Note: the PDK is modified. The flow below ran on ASAP7 with modified .lib files, in which the cells' delays, pin capacitances and power were randomly rescaled. The results are therefore not those of the original ASAP7. The other PDK files (.lef, .gds, wire RC) are unchanged.

==> src/rtl/ps2_kbd_rx.sv <==
// ps2_kbd_rx: PS/2 keyboard receiver and scan-code set 2 decoder.
//
// Conditions the asynchronous open-collector PS/2 clock/data pair (2-FF
// synchronizer plus glitch filter), deframes 11-bit device-to-host frames
// (start, 8 data LSB first, odd parity, stop) and folds E0/F0 prefixes into
// an 11-bit key word.
//
// Parameters:
//   FILTER_LEN  - consecutive identical samples before a filtered line changes
//   TIMEOUT_CYC - clk_sys cycles without a clock fall before a frame aborts
//
// Ports:
//   clk_sys    in   system clock
//   reset      in   asynchronous active-high reset
//   ps2_clk    in   PS/2 clock line (async, idle high)
//   ps2_data   in   PS/2 data line (async, idle high)
//   byte_data  out  [7:0] last correctly received raw byte
//   byte_valid out  one-cycle pulse when byte_data updates
//   frame_err  out  one-cycle pulse on parity, stop-bit or timeout error
//   busy       out  high while a frame is in progress
//   ps2_key    out  [10] toggle per event, [9] pressed, [8] extended, [7:0] code
//   err_count  out  [7:0] saturating frame error count
//                   (only when PS2_KBD_RX_ERRCNT_EN is defined)
module ps2_kbd_rx #(
    parameter int FILTER_LEN  = 4,
    parameter int TIMEOUT_CYC = 32000
) (
    input  logic        clk_sys,
    input  logic        reset,
    input  logic        ps2_clk,
    input  logic        ps2_data,
    output logic [7:0]  byte_data,
    output logic        byte_valid,
    output logic        frame_err,
    output logic        busy,
    output logic [10:0] ps2_key
`ifdef PS2_KBD_RX_ERRCNT_EN
    ,
    output logic [7:0]  err_count
`endif
);

    localparam int FW = $clog2(FILTER_LEN + 1);
    localparam int TW = $clog2(TIMEOUT_CYC + 1);

    typedef enum logic [1:0] {S_IDLE, S_DATA, S_PARITY, S_STOP} state_t;

    // ------------------------------------------------------------------
    // Input conditioning
    // ------------------------------------------------------------------
    logic [1:0]    r_clk_sync;
    logic [1:0]    r_data_sync;
    logic          r_clk_filt;
    logic          r_data_filt;
    logic [FW-1:0] r_clk_cnt;
    logic [FW-1:0] r_data_cnt;
    logic          r_clk_prev;
    logic          w_fall;

    // NOTE: synchronizers and filters reset to 1 (the idle line level) so
    // leaving reset never looks like a clock falling edge.
    always_ff @(posedge clk_sys or posedge reset) begin
        if (reset) begin
            r_clk_sync  <= 2'b11;
            r_data_sync <= 2'b11;
            r_clk_filt  <= 1'b1;
            r_data_filt <= 1'b1;
            r_clk_cnt   <= '0;
            r_data_cnt  <= '0;
            r_clk_prev  <= 1'b1;
        end else begin
            r_clk_sync  <= {r_clk_sync[0], ps2_clk};
            r_data_sync <= {r_data_sync[0], ps2_data};
            r_clk_prev  <= r_clk_filt;

            // Filter: count consecutive samples that disagree with the
            // filtered value; any agreeing sample restarts the count.
            if (r_clk_sync[1] == r_clk_filt) begin
                r_clk_cnt <= '0;
            end else if (r_clk_cnt == FW'(FILTER_LEN - 1)) begin
                r_clk_filt <= r_clk_sync[1];
                r_clk_cnt  <= '0;
            end else begin
                r_clk_cnt <= r_clk_cnt + 1'b1;
            end

            if (r_data_sync[1] == r_data_filt) begin
                r_data_cnt <= '0;
            end else if (r_data_cnt == FW'(FILTER_LEN - 1)) begin
                r_data_filt <= r_data_sync[1];
                r_data_cnt  <= '0;
            end else begin
                r_data_cnt <= r_data_cnt + 1'b1;
            end
        end
    end

    assign w_fall = r_clk_prev & ~r_clk_filt;

    // ------------------------------------------------------------------
    // Frame FSM, timeout and decoder
    // ------------------------------------------------------------------
    state_t        r_state;
    logic          r_busy;
    logic [2:0]    r_bit_cnt;
    logic [7:0]    r_shift;
    logic          r_par;
    logic          r_par_ok;
    logic [TW-1:0] r_to_cnt;
    logic [7:0]    r_byte;
    logic          r_valid;
    logic          r_err;
    logic          r_ext;
    logic          r_rel;
    logic [10:0]   r_key;

    always_ff @(posedge clk_sys or posedge reset) begin
        if (reset) begin
            r_state   <= S_IDLE;
            r_busy    <= 1'b0;
            r_bit_cnt <= '0;
            r_shift   <= '0;
            r_par     <= 1'b0;
            r_par_ok  <= 1'b0;
            r_to_cnt  <= '0;
            r_byte    <= '0;
            r_valid   <= 1'b0;
            r_err     <= 1'b0;
            r_ext     <= 1'b0;
            r_rel     <= 1'b0;
            r_key     <= '0;
        end else begin
            // NOTE: pulses default low here and are raised below; with
            // non-blocking assignments the later assignment wins.
            r_valid <= 1'b0;
            r_err   <= 1'b0;

            if (w_fall) begin
                r_to_cnt <= '0;
                case (r_state)
                    S_IDLE: begin
                        if (!r_data_filt) begin
                            r_state   <= S_DATA;
                            r_busy    <= 1'b1;
                            r_bit_cnt <= '0;
                            r_par     <= 1'b0;
                        end
                    end
                    S_DATA: begin
                        r_shift <= {r_data_filt, r_shift[7:1]};
                        r_par   <= r_par ^ r_data_filt;
                        if (r_bit_cnt == 3'd7) begin
                            r_state <= S_PARITY;
                        end else begin
                            r_bit_cnt <= r_bit_cnt + 1'b1;
                        end
                    end
                    S_PARITY: begin
                        // Odd parity: data bits plus parity bit hold an odd count of ones.
                        r_par_ok <= r_par ^ r_data_filt;
                        r_state  <= S_STOP;
                    end
                    S_STOP: begin
                        r_state <= S_IDLE;
                        r_busy  <= 1'b0;
                        if (r_data_filt && r_par_ok) begin
                            r_byte  <= r_shift;
                            r_valid <= 1'b1;
                            case (r_shift)
                                8'hE0: r_ext <= 1'b1;
                                8'hF0: r_rel <= 1'b1;
                                8'hE1: ;  // pause prefix: leave flags and key alone
                                8'hFA, 8'hAA, 8'hEE, 8'hFE, 8'h00, 8'hFF: begin
                                    r_ext <= 1'b0;
                                    r_rel <= 1'b0;
                                end
                                default: begin
                                    r_key <= {~r_key[10], ~r_rel, r_ext, r_shift};
                                    r_ext <= 1'b0;
                                    r_rel <= 1'b0;
                                end
                            endcase
                        end else begin
                            r_err <= 1'b1;
                            r_ext <= 1'b0;
                            r_rel <= 1'b0;
                        end
                    end
                    default: r_state <= S_IDLE;
                endcase
            end else if (r_state != S_IDLE) begin
                if (r_to_cnt == TW'(TIMEOUT_CYC - 1)) begin
                    r_state  <= S_IDLE;
                    r_busy   <= 1'b0;
                    r_to_cnt <= '0;
                    r_err    <= 1'b1;
                    r_ext    <= 1'b0;
                    r_rel    <= 1'b0;
                end else begin
                    r_to_cnt <= r_to_cnt + 1'b1;
                end
            end
        end
    end

    assign byte_data  = r_byte;
    assign byte_valid = r_valid;
    assign frame_err  = r_err;
    assign busy       = r_busy;
    assign ps2_key    = r_key;

`ifdef PS2_KBD_RX_ERRCNT_EN
    logic [7:0] r_err_count;

    always_ff @(posedge clk_sys or posedge reset) begin
        if (reset) begin
            r_err_count <= '0;
        end else if (r_err && (r_err_count != 8'hFF)) begin
            r_err_count <= r_err_count + 1'b1;
        end
    end

    assign err_count = r_err_count;
`endif

endmodule
==> config.mk <==
export PLATFORM = asap7
export DESIGN_NAME = ps2_kbd_rx
export DESIGN_NICKNAME = d
export VERILOG_FILES = /design/src/rtl/ps2_kbd_rx.sv
export SDC_FILE = /design/constraint.sdc
export NUM_CORES = 1
export LEC_CHECK = 0
export BUFFER_PORTS_ARGS = -buffer_cell BUFx2_ASAP7_75t_R
export CORE_ASPECT_RATIO = 0.6
export CORE_MARGIN = 1
export CORE_UTILIZATION = 45
export CORNER = TC
export CTS_CLUSTER_DIAMETER = 50
export DETAILED_ROUTE_END_ITERATION = 8
export GPL_ROUTABILITY_DRIVEN = 1
export PLACE_DENSITY = 0.62
export SLEW_MARGIN = 40
export SYNTH_ARGS = -nofsm -noshare
export SYNTH_HDL_FRONTEND = slang
export SYNTH_SLANG_ARGS = --single-unit
export TC_NLDM_LIB_FILES = /design/modified/asap7sc7p5t_AO_RVT_TT_nldm_211120.lib /design/modified/asap7sc7p5t_INVBUF_RVT_TT_nldm_220122.lib /design/modified/asap7sc7p5t_OA_RVT_TT_nldm_211120.lib /design/modified/asap7sc7p5t_SIMPLE_RVT_TT_nldm_211120.lib /design/modified/asap7sc7p5t_SEQ_RVT_TT_nldm_220123.lib
==> constraint.sdc <==
# times in ps, capacitances in fF
create_clock -name clk_sys -period 240 [get_ports clk_sys]
set_clock_uncertainty 15 [all_clocks]
set_input_delay 12 -clock clk_sys [delete_from_list [all_inputs] [get_ports clk_sys]]
set_output_delay 12 -clock clk_sys [all_outputs]
set_load 0.5 [all_outputs]
==> asap7_excerpts/config.mk <==
# Excerpt of asap7/config.mk
# The design's config.mk overrides what is set with ?=.
export DONT_USE_CELLS          = *x1p*_ASAP7* *xp*_ASAP7*
export DONT_USE_CELLS          += SDF* ICG*
export IO_PLACER_H             ?= M4
export IO_PLACER_V             ?= M5
export MIN_ROUTING_LAYER       ?= M2
export MIN_CLK_ROUTING_LAYER   ?= M4
export MAX_ROUTING_LAYER       ?= M7
==> asap7_excerpts/tech.lef <==
# Excerpt of asap7/lef/asap7_tech_1x_201209.lef
LAYER M1
  TYPE ROUTING ;
  DIRECTION VERTICAL ;
  PITCH 0.036 ;
  WIDTH 0.018 ;
END M1
LAYER M2
  TYPE ROUTING ;
  DIRECTION HORIZONTAL ;
  WIDTH 0.018 ;
  PITCH 0.045 0.036 ;
END M2
LAYER M3
  TYPE ROUTING ;
  DIRECTION VERTICAL ;
  PITCH 0.036 ;
  WIDTH 0.018 ;
END M3
LAYER M4
  TYPE ROUTING ;
  DIRECTION HORIZONTAL ;
  PITCH 0.048 ;
  WIDTH 0.024 ;
END M4
LAYER M5
  TYPE ROUTING ;
  DIRECTION VERTICAL ;
  PITCH 0.048 ;
  WIDTH 0.024 ;
END M5
LAYER M6
  TYPE ROUTING ;
  DIRECTION HORIZONTAL ;
  PITCH 0.064 ;
  WIDTH 0.032 ;
END M6
LAYER M7
  TYPE ROUTING ;
  DIRECTION VERTICAL ;
  PITCH 0.064 ;
  WIDTH 0.032 ;
  TYPE ROUTING ;
  DIRECTION VERTICAL ;
END M7
# Excerpt of asap7/lef/asap7sc7p5t_28_R_1x_220121a.lef
SITE asap7sc7p5t
  CLASS CORE ;
  SIZE 0.054 BY 0.270 ;
END asap7sc7p5t
==> asap7_excerpts/setRC.tcl <==
# Excerpt of asap7/setRC.tcl
# Resistance in kohm and capacitance in fF, per um of wire. Final timing uses extracted values instead.
set_layer_rc -layer M2 -resistance 4.62311E-02 -capacitance 1.84542E-01
set_layer_rc -layer M3 -resistance 3.63251E-02 -capacitance 1.53955E-01
set_layer_rc -layer M4 -resistance 2.03083E-02 -capacitance 1.89434E-01
set_layer_rc -layer M5 -resistance 1.93005E-02 -capacitance 1.71593E-01
set_layer_rc -layer M6 -resistance 1.18619E-02 -capacitance 1.76146E-01
set_layer_rc -layer M7 -resistance 1.25311E-02 -capacitance 1.47030E-01
set_wire_rc -signal -resistance 3.23151E-02 -capacitance 1.73323E-01
set_wire_rc -clock -resistance 5.13971E-02 -capacitance 1.44549E-01
==> asap7_excerpts/modified/cells.lib <==
/* modified .lib (not the original values) */
/* Excerpt of the modified library that the flow read. Cells: for some kinds of gate, the type with
   the most total area after synthesis of the first run. Some cells of the worst setup path after
   synthesis of the first run are included. Some of that path's arcs have their delay table, with
   only the index points near the path's slews and loads. Of an arc's conditions, only those that
   set its delay on the path are kept. The other tables are samples, cut to their first index
   points. Units and nominal conditions, the same in each file, are given once. Everything else is
   left out. */
/* /design/modified/asap7sc7p5t_AO_RVT_TT_nldm_211120.lib (modified) */
library (asap7sc7p5t_AO_RVT_TT_nldm_211120) {
  delay_model : table_lookup;
  capacitive_load_unit (1,ff);
  leakage_power_unit : "1pW";
  time_unit : "1ps";
  voltage_unit : "1V";
  input_threshold_pct_fall : 50;
  input_threshold_pct_rise : 50;
  nom_voltage : 0.7;
  output_threshold_pct_fall : 50;
  output_threshold_pct_rise : 50;
  slew_lower_threshold_pct_fall : 10;
  slew_lower_threshold_pct_rise : 10;
  slew_upper_threshold_pct_fall : 90;
  slew_upper_threshold_pct_rise : 90;
  lu_table_template (delay_template_7x7_x1) {
    variable_1 : input_net_transition;
    variable_2 : total_output_net_capacitance;
  }
  cell (AOI21x1_ASAP7_75t_R) {
    area : 0.11664;
    leakage_power () {
      value : 72.3666;
    }
    pin (Y) {
      direction : output;
      function : "(!A1 * !B) + (!A2 * !B)";
      max_capacitance : 23.04;
      timing () {
        related_pin : "A1";
        timing_sense : negative_unate;
        timing_type : combinational;
        cell_rise (delay_template_7x7_x1) {
          index_1 ("5, 10, 20");
          index_2 ("0.36, 0.72");
          values ( \
            "4.52319, 5.36909", \
            "5.21362, 6.05149", \
            "6.24377, 7.25241" \
          );
        }
      }
    }
    pin (A1) {
      direction : input;
      capacitance : 1.10139;
    }
    pin (A2) {
      direction : input;
      capacitance : 0.953656;
    }
    pin (B) {
      direction : input;
      capacitance : 1.12303;
    }
  }
}
/* /design/modified/asap7sc7p5t_INVBUF_RVT_TT_nldm_220122.lib (modified) */
library (asap7sc7p5t_INVBUF_RVT_TT_nldm_211120) {
  lu_table_template (delay_template_7x7_x1) {
    variable_1 : input_net_transition;
    variable_2 : total_output_net_capacitance;
  }
  cell (BUFx2_ASAP7_75t_R) {
    area : 0.0729;
    leakage_power () {
      value : 109.141;
    }
    pin (Y) {
      direction : output;
      function : "A";
      max_capacitance : 92.16;
    }
    pin (A) {
      direction : input;
      capacitance : 0.491537;
    }
  }
  cell (BUFx4f_ASAP7_75t_R) {
    area : 0.11664;
    pin (Y) {
      direction : output;
      function : "A";
      max_capacitance : 184.32;
      timing () {
        related_pin : "A";
        timing_sense : positive_unate;
        timing_type : combinational;
        cell_fall (delay_template_7x7_x1) {
          index_1 ("10, 20");
          index_2 ("2.88, 5.76, 11.52, 23.04");
          values ( \
            "16.6567, 19.1772, 23.6669, 32.0015", \
            "19.7293, 22.3091, 26.7877, 35.0819" \
          );
        }
      }
    }
    pin (A) {
      direction : input;
      capacitance : 0.923855;
    }
  }
  cell (INVx1_ASAP7_75t_R) {
    area : 0.04374;
    leakage_power () {
      value : 50.6472;
    }
    pin (Y) {
      direction : output;
      function : "!A";
      max_capacitance : 46.08;
      timing () {
        related_pin : "A";
        timing_sense : negative_unate;
        timing_type : combinational;
        cell_rise (delay_template_7x7_x1) {
          index_1 ("5, 10");
          index_2 ("0.72, 1.44, 2.88");
          values ( \
            "4.21336, 6.00316, 9.50105", \
            "5.30661, 7.0857, 10.5609" \
          );
        }
      }
    }
    pin (A) {
      direction : input;
      capacitance : 0.768711;
    }
  }
}
/* /design/modified/asap7sc7p5t_OA_RVT_TT_nldm_211120.lib (modified) */
library (asap7sc7p5t_OA_RVT_TT_nldm_211120) {
  lu_table_template (delay_template_7x7_x1) {
    variable_1 : input_net_transition;
    variable_2 : total_output_net_capacitance;
  }
  power_lut_template (power_template_7x7_x1) {
    variable_1 : input_transition_time;
    variable_2 : total_output_net_capacitance;
  }
  cell (OA211x2_ASAP7_75t_R) {
    area : 0.11664;
    pin (Y) {
      direction : output;
      function : "(A1 * B * C) + (A2 * B * C)";
      max_capacitance : 92.16;
      timing () {
        related_pin : "C";
        timing_sense : positive_unate;
        timing_type : combinational;
        when : "(A1 * A2 * B)";
        cell_fall (delay_template_7x7_x1) {
          index_1 ("5, 10, 20");
          index_2 ("1.44, 2.88");
          values ( \
            "28.1244, 31.2061", \
            "29.3724, 32.4721", \
            "31.999, 35.0954" \
          );
        }
      }
    }
    pin (A1) {
      direction : input;
      capacitance : 0.488092;
    }
    pin (A2) {
      direction : input;
      capacitance : 0.516908;
    }
    pin (B) {
      direction : input;
      capacitance : 0.393812;
    }
    pin (C) {
      direction : input;
      capacitance : 0.404454;
    }
  }
  cell (OA21x2_ASAP7_75t_R) {
    area : 0.10206;
    leakage_power () {
      value : 165.374;
    }
    pin (Y) {
      direction : output;
      function : "(A1 * B) + (A2 * B)";
      max_capacitance : 92.16;
      timing () {
        related_pin : "A2";
        timing_sense : positive_unate;
        timing_type : combinational;
        cell_rise (delay_template_7x7_x1) {
          index_1 ("10, 20");
          index_2 ("1.44, 2.88, 5.76");
          values ( \
            "16.6888, 19.4809, 24.3145", \
            "19.0619, 21.8796, 26.7085" \
          );
        }
      }
      internal_power () {
        related_pin : "B";
        when : "(!A1 * A2)";
        rise_power (power_template_7x7_x1) {
          index_1 ("5, 10, 20");
          index_2 ("1.44, 2.88");
          values ( \
            "0.152752, 0.160134", \
            "0.149496, 0.156655", \
            "0.145816, 0.14913" \
          );
        }
      }
    }
    pin (A1) {
      direction : input;
      capacitance : 0.554684;
    }
    pin (A2) {
      direction : input;
      capacitance : 0.584891;
    }
    pin (B) {
      direction : input;
      capacitance : 0.572654;
    }
  }
}
/* /design/modified/asap7sc7p5t_SIMPLE_RVT_TT_nldm_211120.lib (modified) */
library (asap7sc7p5t_SIMPLE_RVT_TT_nldm_211120) {
  lu_table_template (delay_template_7x7_x1) {
    variable_1 : input_net_transition;
    variable_2 : total_output_net_capacitance;
  }
  power_lut_template (power_template_7x7_x1) {
    variable_1 : input_transition_time;
    variable_2 : total_output_net_capacitance;
  }
  cell (AND2x2_ASAP7_75t_R) {
    area : 0.08748;
    leakage_power () {
      value : 92.8673;
    }
    pin (Y) {
      direction : output;
      function : "(A * B)";
      max_capacitance : 92.16;
      timing () {
        related_pin : "A";
        timing_sense : positive_unate;
        timing_type : combinational;
        cell_rise (delay_template_7x7_x1) {
          index_1 ("5, 10, 20");
          index_2 ("1.44, 2.88, 5.76");
          values ( \
            "16.8746, 19.9862, 25.3924", \
            "17.9264, 21.0287, 26.4557", \
            "19.9312, 23.0281, 28.4413" \
          );
        }
      }
    }
    pin (A) {
      direction : input;
      capacitance : 0.478493;
    }
    pin (B) {
      direction : input;
      capacitance : 0.521059;
    }
  }
  cell (MAJx2_ASAP7_75t_R) {
    area : 0.13122;
    leakage_power () {
      value : 165.178;
    }
    pin (Y) {
      direction : output;
      function : "(A * B) + (A * C) + (B * C)";
      max_capacitance : 92.16;
      timing () {
        related_pin : "A";
        timing_sense : positive_unate;
        timing_type : combinational;
        cell_rise (delay_template_7x7_x1) {
          index_1 ("5, 10, 20");
          index_2 ("1.44, 2.88, 5.76");
          values ( \
            "12.8658, 15.1488, 19.0252", \
            "13.7416, 16.0201, 19.8963", \
            "15.6621, 17.9316, 21.8073" \
          );
        }
      }
    }
    pin (A) {
      direction : input;
      capacitance : 0.663356;
    }
    pin (B) {
      direction : input;
      capacitance : 1.25176;
    }
    pin (C) {
      direction : input;
      capacitance : 1.0645;
    }
  }
  cell (NAND2x1_ASAP7_75t_R) {
    area : 0.08748;
    leakage_power () {
      value : 103.096;
    }
    pin (Y) {
      direction : output;
      function : "(!A) + (!B)";
      max_capacitance : 46.08;
    }
    pin (A) {
      direction : input;
      capacitance : 0.861459;
    }
    pin (B) {
      direction : input;
      capacitance : 0.861588;
    }
  }
  cell (NAND2x2_ASAP7_75t_R) {
    area : 0.1458;
    pin (Y) {
      direction : output;
      function : "(!A) + (!B)";
      max_capacitance : 92.16;
      timing () {
        related_pin : "B";
        timing_sense : negative_unate;
        timing_type : combinational;
        cell_rise (delay_template_7x7_x1) {
          index_1 ("10, 20");
          index_2 ("1.44, 2.88, 5.76, 11.52");
          values ( \
            "7.92715, 10.2762, 14.8012, 23.7311", \
            "10.3571, 13.0279, 17.5571, 26.448" \
          );
        }
      }
    }
    pin (A) {
      direction : input;
      capacitance : 1.67218;
    }
    pin (B) {
      direction : input;
      capacitance : 1.77438;
    }
  }
  cell (NOR2x1_ASAP7_75t_R) {
    area : 0.08748;
    leakage_power () {
      value : 98.4754;
    }
    pin (Y) {
      direction : output;
      function : "(!A * !B)";
      max_capacitance : 46.08;
      timing () {
        related_pin : "A";
        timing_sense : negative_unate;
        timing_type : combinational;
        cell_rise (delay_template_7x7_x1) {
          index_1 ("5, 10");
          index_2 ("0.72, 1.44");
          values ( \
            "7.31197, 9.52236", \
            "8.49657, 10.7244" \
          );
        }
      }
    }
    pin (A) {
      direction : input;
      capacitance : 1.21165;
    }
    pin (B) {
      direction : input;
      capacitance : 1.23079;
    }
  }
  cell (OR4x1_ASAP7_75t_R) {
    area : 0.10206;
    leakage_power () {
      value : 91.4917;
    }
    pin (Y) {
      direction : output;
      function : "(A) + (B) + (C) + (D)";
      max_capacitance : 46.08;
      timing () {
        related_pin : "D";
        timing_sense : positive_unate;
        timing_type : combinational;
        cell_fall (delay_template_7x7_x1) {
          index_1 ("10, 20, 40");
          index_2 ("0.72, 1.44, 2.88");
          values ( \
            "26.7561, 29.6374, 34.3219", \
            "28.0798, 30.976, 35.66", \
            "30.5025, 33.3902, 38.0505" \
          );
        }
      }
    }
    pin (A) {
      direction : input;
      capacitance : 0.71541;
    }
    pin (B) {
      direction : input;
      capacitance : 0.662226;
    }
    pin (C) {
      direction : input;
      capacitance : 0.657332;
    }
    pin (D) {
      direction : input;
      capacitance : 0.680678;
    }
  }
  cell (TIEHIx1_ASAP7_75t_R) {
    area : 0.04374;
    leakage_power () {
      value : 0.68393;
    }
    pin (H) {
      direction : output;
      function : "1";
    }
  }
  cell (XOR2x2_ASAP7_75t_R) {
    area : 0.16038;
    leakage_power () {
      value : 244.081;
    }
    pin (Y) {
      direction : output;
      function : "(A * !B) + (!A * B)";
      max_capacitance : 92.16;
      timing () {
        related_pin : "A";
        timing_sense : positive_unate;
        timing_type : combinational;
        when : "!B";
        cell_rise (delay_template_7x7_x1) {
          index_1 ("5, 10, 20");
          index_2 ("1.44, 2.88, 5.76");
          values ( \
            "13.4384, 15.7175, 19.6235", \
            "14.1422, 16.4197, 20.3257", \
            "15.4471, 17.714, 21.6063" \
          );
        }
      }
      internal_power () {
        related_pin : "B";
        when : "!A";
        rise_power (power_template_7x7_x1) {
          index_1 ("5, 10");
          index_2 ("1.44, 2.88");
          values ( \
            "0.108932, 0.112339", \
            "0.107391, 0.110986" \
          );
        }
      }
    }
    pin (A) {
      direction : input;
      capacitance : 0.810337;
    }
    pin (B) {
      direction : input;
      capacitance : 0.855387;
    }
  }
}
/* /design/modified/asap7sc7p5t_SEQ_RVT_TT_nldm_220123.lib (modified) */
library (asap7sc7p5t_SEQ_RVT_TT_nldm_220123) {
  lu_table_template (delay_template_7x7) {
    variable_1 : input_net_transition;
    variable_2 : total_output_net_capacitance;
  }
  power_lut_template (passive_power_template_7x1) {
    variable_1 : input_transition_time;
  }
  cell (DFFASRHQNx1_ASAP7_75t_R) {
    area : 0.37908;
    leakage_power () {
      value : 349.152;
    }
    pin (QN) {
      direction : output;
      function : "IQN";
      max_capacitance : 46.08;
      timing () {
        related_pin : "CLK";
        timing_sense : non_unate;
        timing_type : rising_edge;
        cell_fall (delay_template_7x7) {
          index_1 ("5, 10");
          index_2 ("0.72, 1.44");
          values ( \
            "37.1446, 41.2744", \
            "38.3597, 42.4991" \
          );
        }
      }
    }
    pin (CLK) {
      direction : input;
      capacitance : 0.453641;
      internal_power () {
        when : "(!D * !RESETN * !SETN * !QN)";
        rise_power (passive_power_template_7x1) {
          index_1 ("5, 10");
          values ( \
            "0.20026, 0.198081" \
          );
        }
      }
    }
    pin (D) {
      direction : input;
      capacitance : 0.550445;
    }
    pin (RESETN) {
      direction : input;
      capacitance : 0.724994;
    }
    pin (SETN) {
      direction : input;
      capacitance : 1.05786;
    }
    ff (IQN,IQNN) {
      clear : "!SETN";
      clocked_on : "CLK";
      next_state : "!D";
      preset : "!RESETN";
    }
  }
}
Results with the modified .lib:
**Use of the excerpt's cells after synthesis of the first run**

Cells by type:

| library cell | number | area (µm²) |
|---|---|---|
| DFFASRHQNx1 | 67 | 25.398 |
| OA21x2 | 20 | 2.041 |
| XOR2x2 | 12 | 1.925 |
| INVx1 | 43 | 1.881 |
| AND2x2 | 20 | 1.750 |
| AOI21x1 | 15 | 1.750 |
| NAND2x1 | 17 | 1.487 |
| OR4x1 | 13 | 1.327 |
| OA211x2 | 8 | 0.933 |
| NOR2x1 | 7 | 0.612 |
| BUFx2 | 8 | 0.583 |
| BUFx4f | 2 | 0.233 |
| NAND2x2 | 1 | 0.146 |
| MAJx2 | 1 | 0.131 |
| TIEHIx1 | 1 | 0.044 |
| types not in the excerpt (22) | 77 | 8.427 |
| all cells | 312 | 48.668 |

**Slew, load and delay along the worst setup path after synthesis of the first run**

No wires, ideal clock.

- Kind: register to register
- Launch clock arrival: 0.0 ps

Arcs:

| library cell | timing arc | transitions | input transition (ps) | output load (fF) | arc delay (ps) | output arrival (ps) |
|---|---|---|---|---|---|---|
| DFFASRHQNx1 | CLK->QN | rise->fall | 0.0 | 0.92 | 37.1 | 37.1 |
| BUFx4f | A->Y | fall->fall | 16.4 | 6.10 | 21.4 | 58.5 |
| OR4x1 | D->Y | fall->fall | 12.8 | 0.66 | 26.9 | 85.4 |
| OR4x1 | C->Y | fall->fall | 9.7 | 0.40 | 24.9 | 110.3 |
| OA211x2 | C->Y | fall->fall | 8.3 | 1.11 | 28.2 | 138.6 |
| BUFx6f | A->Y | fall->fall | 11.0 | 6.64 | 17.9 | 156.5 |
| NAND2x2 | B->Y | fall->rise | 10.5 | 2.98 | 10.6 | 167.1 |
| BUFx12f | A->Y | rise->rise | 19.5 | 8.41 | 18.3 | 185.4 |
| OA21x2 | A2->Y | rise->rise | 10.0 | 0.55 | 15.0 | 200.3 |

- Data arrival time: 200.3 ps
- Required time: 211.9 ps
- Setup slack: 11.6 ps

Results with the modified .lib:
==> results of run 1 <==
## cell usage after synthesis (all sizes together)
master	n	area [µm²]
AO221	2	0.292
OA31	1	0.219
AND3	15	1.31
NOR2	8	0.758
DFFASRHQN	67	25.4
OR2	4	0.350
OA21	20	2.04
MAJ	1	0.131
AO32	2	0.233
XNOR2	2	0.321
AND4	2	0.204
OA211	8	0.933
NOR3	1	0.160
AO21	12	1.05
AND5	2	0.408
AOI22	2	0.292
NAND2	18	1.63
BUF	17	1.72
TIEHI	1	0.0437
INV	44	1.94
OAI22	2	0.292
AOI21	15	1.75
OR5	1	0.117
OAI21	8	0.933
OR3	11	0.962
XOR2	12	1.92
AND2	20	1.75
OR4	13	1.33
AOI211	1	0.175
## state kept, by name, indices dropped and copies added (netlist names)
register	flops
r_clk_sync	2
r_clk_prev	1
r_ext	1
r_par_ok	1
r_clk_cnt	3
busy	1
r_state	2
frame_err	1
r_rel	1
byte_valid	1
ps2_key	11
r_data_sync	2
r_data_cnt	3
r_data_filt	1
r_par	1
r_to_cnt	15
byte_data	8
r_shift	8
r_clk_filt	1
r_bit_cnt	3
## worst max-delay path, stage by stage (launching register included)
cell and delay [ps]:
DFFASRHQNx1 49, OR4x1 32, OR5x1 50, OA21x2 30, OR3x1 23, AOI22x1 7
## power by group through the flow
stage	combinational, W	sequential, W	clock [W]
after floorplan	0.000374	0.000324	0
after global placement	0.000420	0.000348	0
after detailed placement	0.000425	0.000349	0
after CTS	0.000429	0.000345	0.000191
after global routing	0.000453	0.000349	0.000200
final	0.000427	0.000344	0.000186
## metrics by stage
step | cell area [µm²] | setup WS (ps) | utilization [%] | cells
final | 57.7 | 19.5 | 55.0 | 493
after global routing | 57.7 | 14.2 | 55.0 | 493
after CTS | 57.7 | 20.2 | 55.0 | 493
after detailed placement | 55.3 | 23.7 | 52.8 | 466
after global placement | 55.3 | 22.4 | 52.8 | 466
after floorplan | 51.6 | 11.6 | - | 378
## worst min path at each step
stage | start | to | slack [ps] | cells after the start
final | ps2_clk | r_clk_sync[0]$_DFF_PP1_ | 4 | 5
after global routing | ps2_clk | r_clk_sync[0]$_DFF_PP1_ | 1 | 5
after CTS | ps2_clk | r_clk_sync[0]$_DFF_PP1_ | 2 | 5
after detailed placement | ps2_data | r_data_sync[0]$_DFF_PP1_ | 3 | 1
after global placement | ps2_clk | r_clk_sync[0]$_DFF_PP1_ | 3 | 1
after floorplan | ps2_clk | r_clk_sync[0]$_DFF_PP1_ | -10 | 0
## repair_timing
action / 4_1_cts / 5_1_grt
hold buffers: 12 / 0
endpoints found under the hold margin: 25 / 0
setup buffers: 0 / 0
## per-layer routing
layer  track usage [%]  vias up  routed length, µm
M1                   -     1209                  -
M2                18.8     1840                394
M3                12.5      156                371
M4                2.60       24                 78
M5                1.73        0                 18
M6                   0        0                  0
M7                   0        -                  0
## final cells by class
cell class | count | area [µm²]
fill | 531 | 47.2
sequential | 67 | 25.4
multi-input combinational | 183 | 19.6
timing repair buffer | 59 | 4.68
tie | 67 | 2.93
inverter | 44 | 1.94
tap | 58 | 1.69
clock buffer | 13 | 1.34
clock inverter | 2 | 0.117
## cells by family (layout without fill, tap and decap cells)
group                    after synthesis  in the layout
flip-flops                            67             67
buffers and inverters                 61            118
other                                  1             67
AND/OR/NAND/NOR                       95             95
XOR/XNOR                              14             14
AO/OA/AOI/OAI                         73             73
adder cells (fa/ha/maj)                1              1
==> run_results.csv, run 1 <==
group,metric,value,unit
status,outcome,"complete, no violations",
finish,layout_common_cells,"DFFASRHQNx1, TIEHIx1, INVx1, BUFx2, BUFx3",
power_and_ir_drop,switching_share,45.7,%
placement,dp_hpwl,645,µm
route,vias,3229,
route,first_pass_iters,3,
floorplan,start_util,46.4,%
setup_path,cp-end-kind,"flop",
power_and_ir_drop,power_switching,0.000438,W
sta,min_period,221,ps
setup_path,critPathLaunchType,"flop",
setup_path,rr_worst_depth,5,
finish,syn_to_final_growth,18.5,%
setup_path,r2r-end,"r_rel$_DFFE_PP0P_",
power_and_ir_drop,irDropWorstVdd,5.23,mV
power_and_ir_drop,total_power,0.000957,W
setup_path,worstSetupPathType,"flop to flop",
finish,diodes,0,
setup_path,reg2reg_slack,19,ps
clocking,cts_root_buf,"BUFx4",
clocking,htree_levels,3,
global_route,grt_pass1_wl,1.44,mm
placement,gp_congestion,0.545,
setup_path,critical_path.max_fanout,6,
sta,max_freq,4.53,GHz
sta,rsz0062_at_grt,"false",
setup_path,critPathRequiredTime,264,ps
logic_synthesis,synthSimpleGateAreaFrac,18.5,%
sta,tns,0,ps
job,cap_violations,0,
clocking,insertion_delay,51,ps
power_and_ir_drop,p_comb_share,44.6,%
logic_synthesis,synth-seq-area-share,52.2,%
clocking,cts_buffers,9,
logic_synthesis,synth.cell_area,48.7,µm²
clocking,clk_pin_slew,18,ps
route,routed_wl,862,µm
route,drc,0,
setup_path,reg2reg_from,"r_to_cnt[2]$_DFFE_PP0P_",
sta,slew_headroom,77.7,%
sta,setup_viol,0,
logic_synthesis,postSynthAreaPerCell,0.156,µm²
power_and_ir_drop,pwr_density_cell,16600,nW/µm²
route,wl_per_cell,1.75,µm
global_route,grt_usage,7.26,%
clocking,clockBufferDepth,2,
route,post_drt_via_cell_ratio,6.55,
floorplan,die_w,15.4,µm
worst_hold_path,worstHoldPathType,"primary input to flop",
logic_synthesis,ys_types,37,
power_and_ir_drop,leakage,38.5,nW
power_and_ir_drop,p_clk_share,19.4,%
logic_synthesis,synth-seq-cells,67,
logic_synthesis,synth_compound_area_share,16.9,%
logic_synthesis,yosys_warnings,1,
logic_synthesis,synthXorXnorAreaFrac,4.61,%
floorplan,die_h,10.1,µm
logic_synthesis,syn-instance-count,312,
setup_path,startpoint,"r_to_cnt[2]$_DFFE_PP0P_",
power_and_ir_drop,p_seq_share,35.9,%
route,ant_nets,0,
sta,finalCritPeriodShare,91.9,%
finish,layout-drive-gt1-share,33.6,%
floorplan,fp.dieArea,155,µm²
sta,worst_pin_slew,71.3,ps
floorplan,core,105,µm²
sta,final_max_slew_viol_count,0,
clocking,tritoncts,"built",
logic_synthesis,yosys.area_share.adder,0.270,%
global_route,grt_max_degree,20,
route,drtIter0Drc,75,
sta,finalHoldViolations,0,
sta,holdWs,4.31,ps
placement,port_buffers,25,
clocking,cts.sinks,67,
logic_synthesis,synth_comb_area_leader,"simple AND/OR/NAND/NOR gates",
setup_path,crit_arrival,244,ps
setup_path,crit_end,"r_rel$_DFFE_PP0P_",
floorplan,io_pins,26,
finish,num-nets-final,435,
floorplan,rows,29,
power_and_ir_drop,cellInternalPower,0.000519,W
clocking,cts_resized,0,
global_route,grt_overflow_total,0,
global_route,grt_pass1_vias,2883,
Power figures use the tool's default switching activity.
==> run 2, diff against run 1 <==
CELL_PAD_IN_SITES_DETAIL_PLACEMENT = 2   (was not set)
CELL_PAD_IN_SITES_GLOBAL_PLACEMENT = 2   (was not set)
CORE_UTILIZATION = 42   (was 45)
PLACE_DENSITY = 0.79   (was 0.62)
RECOVER_POWER = 100   (was not set)
Results with the modified .lib:
==> run 2 against run 1 <==
Hold slack lost 0.75 ps. Flip-flop and latch count is the same. Global-route usage up 0.86 points. Total power up 2.0%. Cell count grew 0.20%. Utilization down 3.7 points. Setup slack worse by 3.5 ps.
==> run_results.csv, run 2 (same netlist as run 1, synthesis figures left out) <==
group,metric,value,unit
clocking,cts_root_buf,"BUFx4",
finish,multi_input_area,19.6,µm²
placement,gp_congestion,0.581,
route,first_pass_iters,3,
finish,syn_to_final_growth,18.1,%
setup_path,cpMaxStageDelayCell,"DFFASRHQNx1",
sta,finalHoldViolations,0,
finish,largest_reg_flops,15,
placement,dp_hpwl,786,µm
finish,final_cells,494,
clocking,htree_levels,3,
route,routed_wl,1.05,mm
finish,diodes,0,
clocking,postCtsSetupBuffers,0,
route,ant_nets,0,
global_route,grt_pass1_vias,3151,
placement,port_buffers,25,
setup_path,cp_top_family,"simple AND/OR/NAND/NOR gates",
floorplan,die_h,10.3,µm
finish,top_register,"r_to_cnt",
status,outcome,"complete, no violations",
global_route,grt_usage,8.12,%
setup_path,critical_path.max_fanout,9,
clocking,clockBufferDepth,2,
clocking,cts_buffers,9,
route,drtIter0Drc,75,
finish,layout-drive-gt1-share,33.4,%
setup_path,worstSetupPathType,"flop to flop",
route,wl_per_cell,2.13,µm
sta,tns,0,ps
floorplan,rows,30,
sta,finalCritPeriodShare,93.3,%
finish,register_area,25.4,µm²
setup_path,crit_buf_inv,1,
sta,final_max_slew_viol_count,0,
sta,min_period,224,ps
job,cap_violations,0,
setup_path,cp_common_cell,"OR4x1",
power_and_ir_drop,irDropWorstVdd,4.14,mV
clocking,insertion_delay,52,ps
sta,worst_pin_slew,229,ps
clocking,cts.sinks,67,
route,drc,0,
worst_hold_path,worstHoldPathType,"primary input to flop",
setup_path,critPathLaunchType,"flop",
setup_path,cp_slowest_stage_delay,49,ps
global_route,grt_max_degree,55,
setup_path,path_cells,"OR4x1 > OR4x1 > OA211x2 > BUFx2 > AND3x1 > AOI21x1",
sta,rsz0062_at_grt,"false",
sta,max_freq,4.46,GHz
setup_path,crit_arrival,249,ps
route,post_drt_via_cell_ratio,6.60,
placement,numPlacedInstances,467,
finish,num-nets-final,433,
power_and_ir_drop,pwr_density_cell,17000,nW/µm²
setup_path,critPathRequiredTime,265,ps
finish,layout_common_cells,"DFFASRHQNx1, TIEHIx1, INVx1, BUFx2",
clocking,tritoncts,"built",
clocking,clk_pin_slew,20,ps
floorplan,die_w,15.9,µm
route,vias,3259,
sta,setup_viol,0,
finish,fillerInstances,753,
setup_path,cp-end-kind,"flop",
global_route,grt_overflow_total,0,
global_route,grt_pass1_wl,1.67,mm
power_and_ir_drop,leakage,38.2,nW
floorplan,io_pins,26,
floorplan,fp.dieArea,164,µm²
sta,slew_headroom,28.4,%
floorplan,core,112,µm²
floorplan,start_util,43.5,%
-- run 2: changes by cell type in the layout (fill, tap and decap cells not counted), sizes merged --
| cell | change |
|---|---|
| BUF | -3 |
| INV | +2 |
-- run 2: layout make-up --
cell class / count / share of cell area [%]
Sequential cell: 67 / 44.2
Multi-Input combinational cell: 183 / 34.1
Timing Repair Buffer: 57 / 7.59
Tie cell: 67 / 5.10
Inverter: 44 / 3.37
Tap cell: 60 / 3.04
Clock buffer: 12 / 2.21
Clock inverter: 4 / 0.431
-- run 2: path summary, 6_finish.rpt --
| path | start | end | slack, ps | cells after the start |
|---|---|---|---|---|
| worst max-delay path | r_shift[7]$_DFFE_PP0P_ | ps2_key[7]$_DFFE_PP0P_ | 16 | 6 |
| worst max register to register | r_shift[7]$_DFFE_PP0P_ | ps2_key[7]$_DFFE_PP0P_ | 16 | 6 |
| worst min-delay path | ps2_data | r_data_sync[0]$_DFF_PP1_ | 4 | 5 |
| worst min register to register | r_data_sync[0]$_DFF_PP1_ | r_data_sync[1]$_DFF_PP1_ | 17 | 1 |
| min in group asynchronous | reset | byte_valid$_DFF_PP0_ | 12 | 6 |
| max in group asynchronous | reset | r_data_sync[0]$_DFF_PP1_ | 80 | 5 |
-- run 2: timing repair --
item | 4_1_cts | 5_1_grt
endpoints found under the hold margin | 69 | 0
gates resized for setup | 0 | 0
endpoints found under the setup margin | 0 | 0
hold buffers | 11 | 0
-- run 2: report_power, final --
group	leakage, nW	internal, W	switching [W]	total, W
clock network	1.41	0.0000752	0.000116	0.000192
registers	12.9	0.000269	0.0000756	0.000345
logic	23.9	0.000172	0.000268	0.000440
total	38.2	0.000516	0.000460	0.000976
-- run 2: tightest hold or removal path, stage by stage --
cell and delay, ps:
BUFx2 13, BUFx2 14, BUFx2 14, BUFx2 14, BUFx2 14
-- run 2: stage by stage --
stage / setup WS [ps] / power (W) / utilization, % / cell area (µm²) / hold slack (ps)
after floorplan: 11.6 / 0.000698 / - / 51.6 / -10.4
after global placement: 26.8 / 0.000774 / 49.4 / 55.3 / 3.13
after detailed placement: 23.1 / 0.000789 / 49.4 / 55.3 / 3.15
after CTS: 21.1 / 0.000983 / 51.5 / 57.6 / 1.89
after global routing: 11.6 / 0.00102 / 51.3 / 57.5 / 0.726
final: 16.0 / 0.000976 / 51.3 / 57.5 / 3.56
-- run 2: layer usage --
metal / track usage (%) / up-vias / wire length [µm]
M1: - / 1206 / -
M6: 0 / 0 / 0
M5: 1.30 / 0 / 13
M3: 15.0 / 143 / 502
M7: 0 / - / 0
M4: 2.71 / 21 / 84
M2: 20.9 / 1889 / 449
==> run 3, diff against run 2 <==
--- a/config.mk
+++ b/config.mk
@@ -14,4 +14,5 @@
 export CORNER = TC
 export CTS_CLUSTER_DIAMETER = 50
+export CTS_CLUSTER_SIZE = 12
 export DETAILED_ROUTE_END_ITERATION = 8
 export GPL_ROUTABILITY_DRIVEN = 1
==> constraint.sdc (replaced) <==
# times in ps, capacitances in fF
create_clock -name clk_sys -period 240 [get_ports clk_sys]
set_clock_uncertainty 15 [all_clocks]
set_input_delay 36 -clock clk_sys [delete_from_list [all_inputs] [get_ports clk_sys]]
set_output_delay 36 -clock clk_sys [all_outputs]
set_load 0.5 [all_outputs]
Results with the modified .lib:
==> run 3 against run 2 <==
Combinational power about the same. Count of clock-buffer cells in the layout shrank 3. Via count increased by 2.6%. Setup slack improved by 3.1 ps. Wire length decreased by 3.6%. First-iteration DRC count is 20% higher. Design area decreased by 0.38%. Hold slack improved by 5.3 ps. Non-clock buffer count is 1 lower. Global-route usage is 0.21 points lower. Maximum frequency up 1.4%. Clock power is 5% lower.
==> run_results.csv, run 3 (same netlist as run 1, synthesis figures left out) <==
group,metric,value,unit
status,outcome,"complete, no violations",
route,drc,0,
route,first_pass_iters,4,
setup_path,crit_arrival,246,ps
route,wl_per_cell,2.05,µm
route,drtIter0Drc,90,
finish,num-nets-final,432,
placement,port_buffers,25,
route,ant_nets,0,
finish,fillerInstances,741,
global_route,grt_busiest_layer,"M2",
setup_path,rr_worst_depth,5,
clocking,cts_buffers,9,
clocking,htree_levels,3,
sta,holdWs,8.81,ps
setup_path,cp-end-kind,"flop",
floorplan,die_w,15.9,µm
clocking,tritoncts,"built",
power_and_ir_drop,total_power,0.000961,W
global_route,grt_usage,7.92,%
clocking,clk_pin_slew,20,ps
finish,top_register,"r_to_cnt",
finish,register_area,25.4,µm²
setup_path,cp_slowest_stage_delay,54,ps
floorplan,core,112,µm²
sta,tns,0,ps
placement,dp_hpwl,774,µm
sta,rsz0062_at_grt,"false",
finish,multi_input_area,19.6,µm²
sta,final_max_slew_viol_count,0,
setup_path,worstSetupPathType,"flop to flop",
global_route,grtUsagem4,3.27,%
finish,layout_common_cells,"DFFASRHQNx1, TIEHIx1, INVx1, BUFx2",
sta,setup_viol,0,
sta,finalHoldViolations,0,
route,routed_wl,1.01,mm
setup_path,critPathLaunchType,"flop",
route,post_drt_via_cell_ratio,6.78,
route,vias,3344,
sta,max_freq,4.53,GHz
sta,slew_headroom,67.3,%
sta,worst_pin_slew,105,ps
floorplan,rows,30,
floorplan,start_util,43.5,%
clocking,cts_root_buf,"BUFx4",
setup_path,cp.depth,5,
global_route,grt_use_m3,13.9,%
setup_path,cp_common_cell,"OR4x1",
setup_path,cp_top_family,"simple AND/OR/NAND/NOR gates",
job,cap_violations,0,
clocking,cts_resized,0,
setup_path,critical_path.max_fanout,6,
sta,min_period,221,ps
clocking,cts.sinks,67,
setup_path,crit_buf_inv,0,
setup_path,cpMaxStageDelayCell,"DFFASRHQNx1",
finish,largest_reg_flops,15,
setup_path,path_cells,"OR4x1 > OR4x1 > OR4x1 > XOR2x2 > AND2x2",
worst_hold_path,worstHoldPathType,"primary input to async pin",
global_route,grt_overflow_total,0,
floorplan,die_h,10.3,µm
global_route,use_m2,20.2,%
power_and_ir_drop,irDropWorstVdd,4.63,mV
finish,diodes,0,
clocking,insertion_delay,53,ps
clocking,clockBufferDepth,2,
setup_path,critPathRequiredTime,265,ps
global_route,grt_pass1_vias,3143,
finish,layout-drive-gt1-share,33.3,%
sta,finalCritPeriodShare,92.0,%
power_and_ir_drop,leakage,38.0,nW
placement,gp_congestion,0.580,
power_and_ir_drop,pwr_density_cell,16800,nW/µm²
floorplan,fp.dieArea,164,µm²
setup_path,reg2reg_slack,19,ps
finish,syn_to_final_growth,17.6,%
global_route,grt_max_degree,25,
global_route,grt_pass1_wl,1.63,mm
floorplan,io_pins,26,
[run 3: cell types whose count changed in the layout (fill, tap and decap cells not counted), sizes merged]
cell,delta
BUF,-4
INV,+3
[run 3: metal layers]
metal  vias up  part of all wire, %  wire length (µm)
M6           0                    0                 0
M5           0                  1.7                17
M3         156                   46               461
M1        1204                    -                 -
M7           -                    0                 0
M2        1959                   44               443
M4          25                  8.9                90
[run 3: final cells by class]
cell class,instances,area share (%)
sequential,67,44.4
multi-input combinational,183,34.2
timing repair buffer,56,7.49
tie,67,5.12
inverter,44,3.39
tap,60,3.06
clock buffer,9,1.60
clock inverter,7,0.790
[run 3: power by group]
group	switching (W)	total, W	leakage [nW]	internal (W)
Combinational	0.000265	0.000437	23.9	0.000172
Sequential	0.0000728	0.000342	12.9	0.000269
Clock	0.000122	0.000182	1.29	0.0000597
Total	0.000460	0.000961	38.0	0.000500
[run 3: what timing repair did]
action | in CTS | in global routing
setup buffers | 0 | 0
hold endpoints to repair | 53 | 0
hold buffers | 7 | 0
[run 3: final timing paths]
path                                    startpoint                       end
max in group asynchronous                    reset    ps2_key[4]$_DFFE_PP0P_
max                        r_to_cnt[8]$_DFFE_PP0P_  r_to_cnt[12]$_DFFE_PP0P_
min reg2reg                r_clk_sync[0]$_DFF_PP1_   r_clk_sync[1]$_DFF_PP1_
min                                          reset      byte_valid$_DFF_PP0_
max reg2reg                r_to_cnt[8]$_DFFE_PP0P_  r_to_cnt[12]$_DFFE_PP0P_
min in group clk_sys                      ps2_data  r_data_sync[0]$_DFF_PP1_
[run 3: worst register-to-register path: cells and delay by family, from the launching register on]
kind | cells | stage delay, ps
and+or+nand+nor | 4 | 119
DFF | 1 | 54
xor gates and xnor gates | 1 | 20
[run 3: per-stage QoR]
stage               std cells  util [%]  setup WS, ps  area, µm²
finish                    493      51.1          19.1       57.2
global route              493      51.1          13.3       57.2
CTS                       493      51.4          19.3       57.5
detailed placement        470      49.7          23.5       55.6
global placement          470      49.7          26.4       55.6
floorplan                 378         -          11.6       51.6
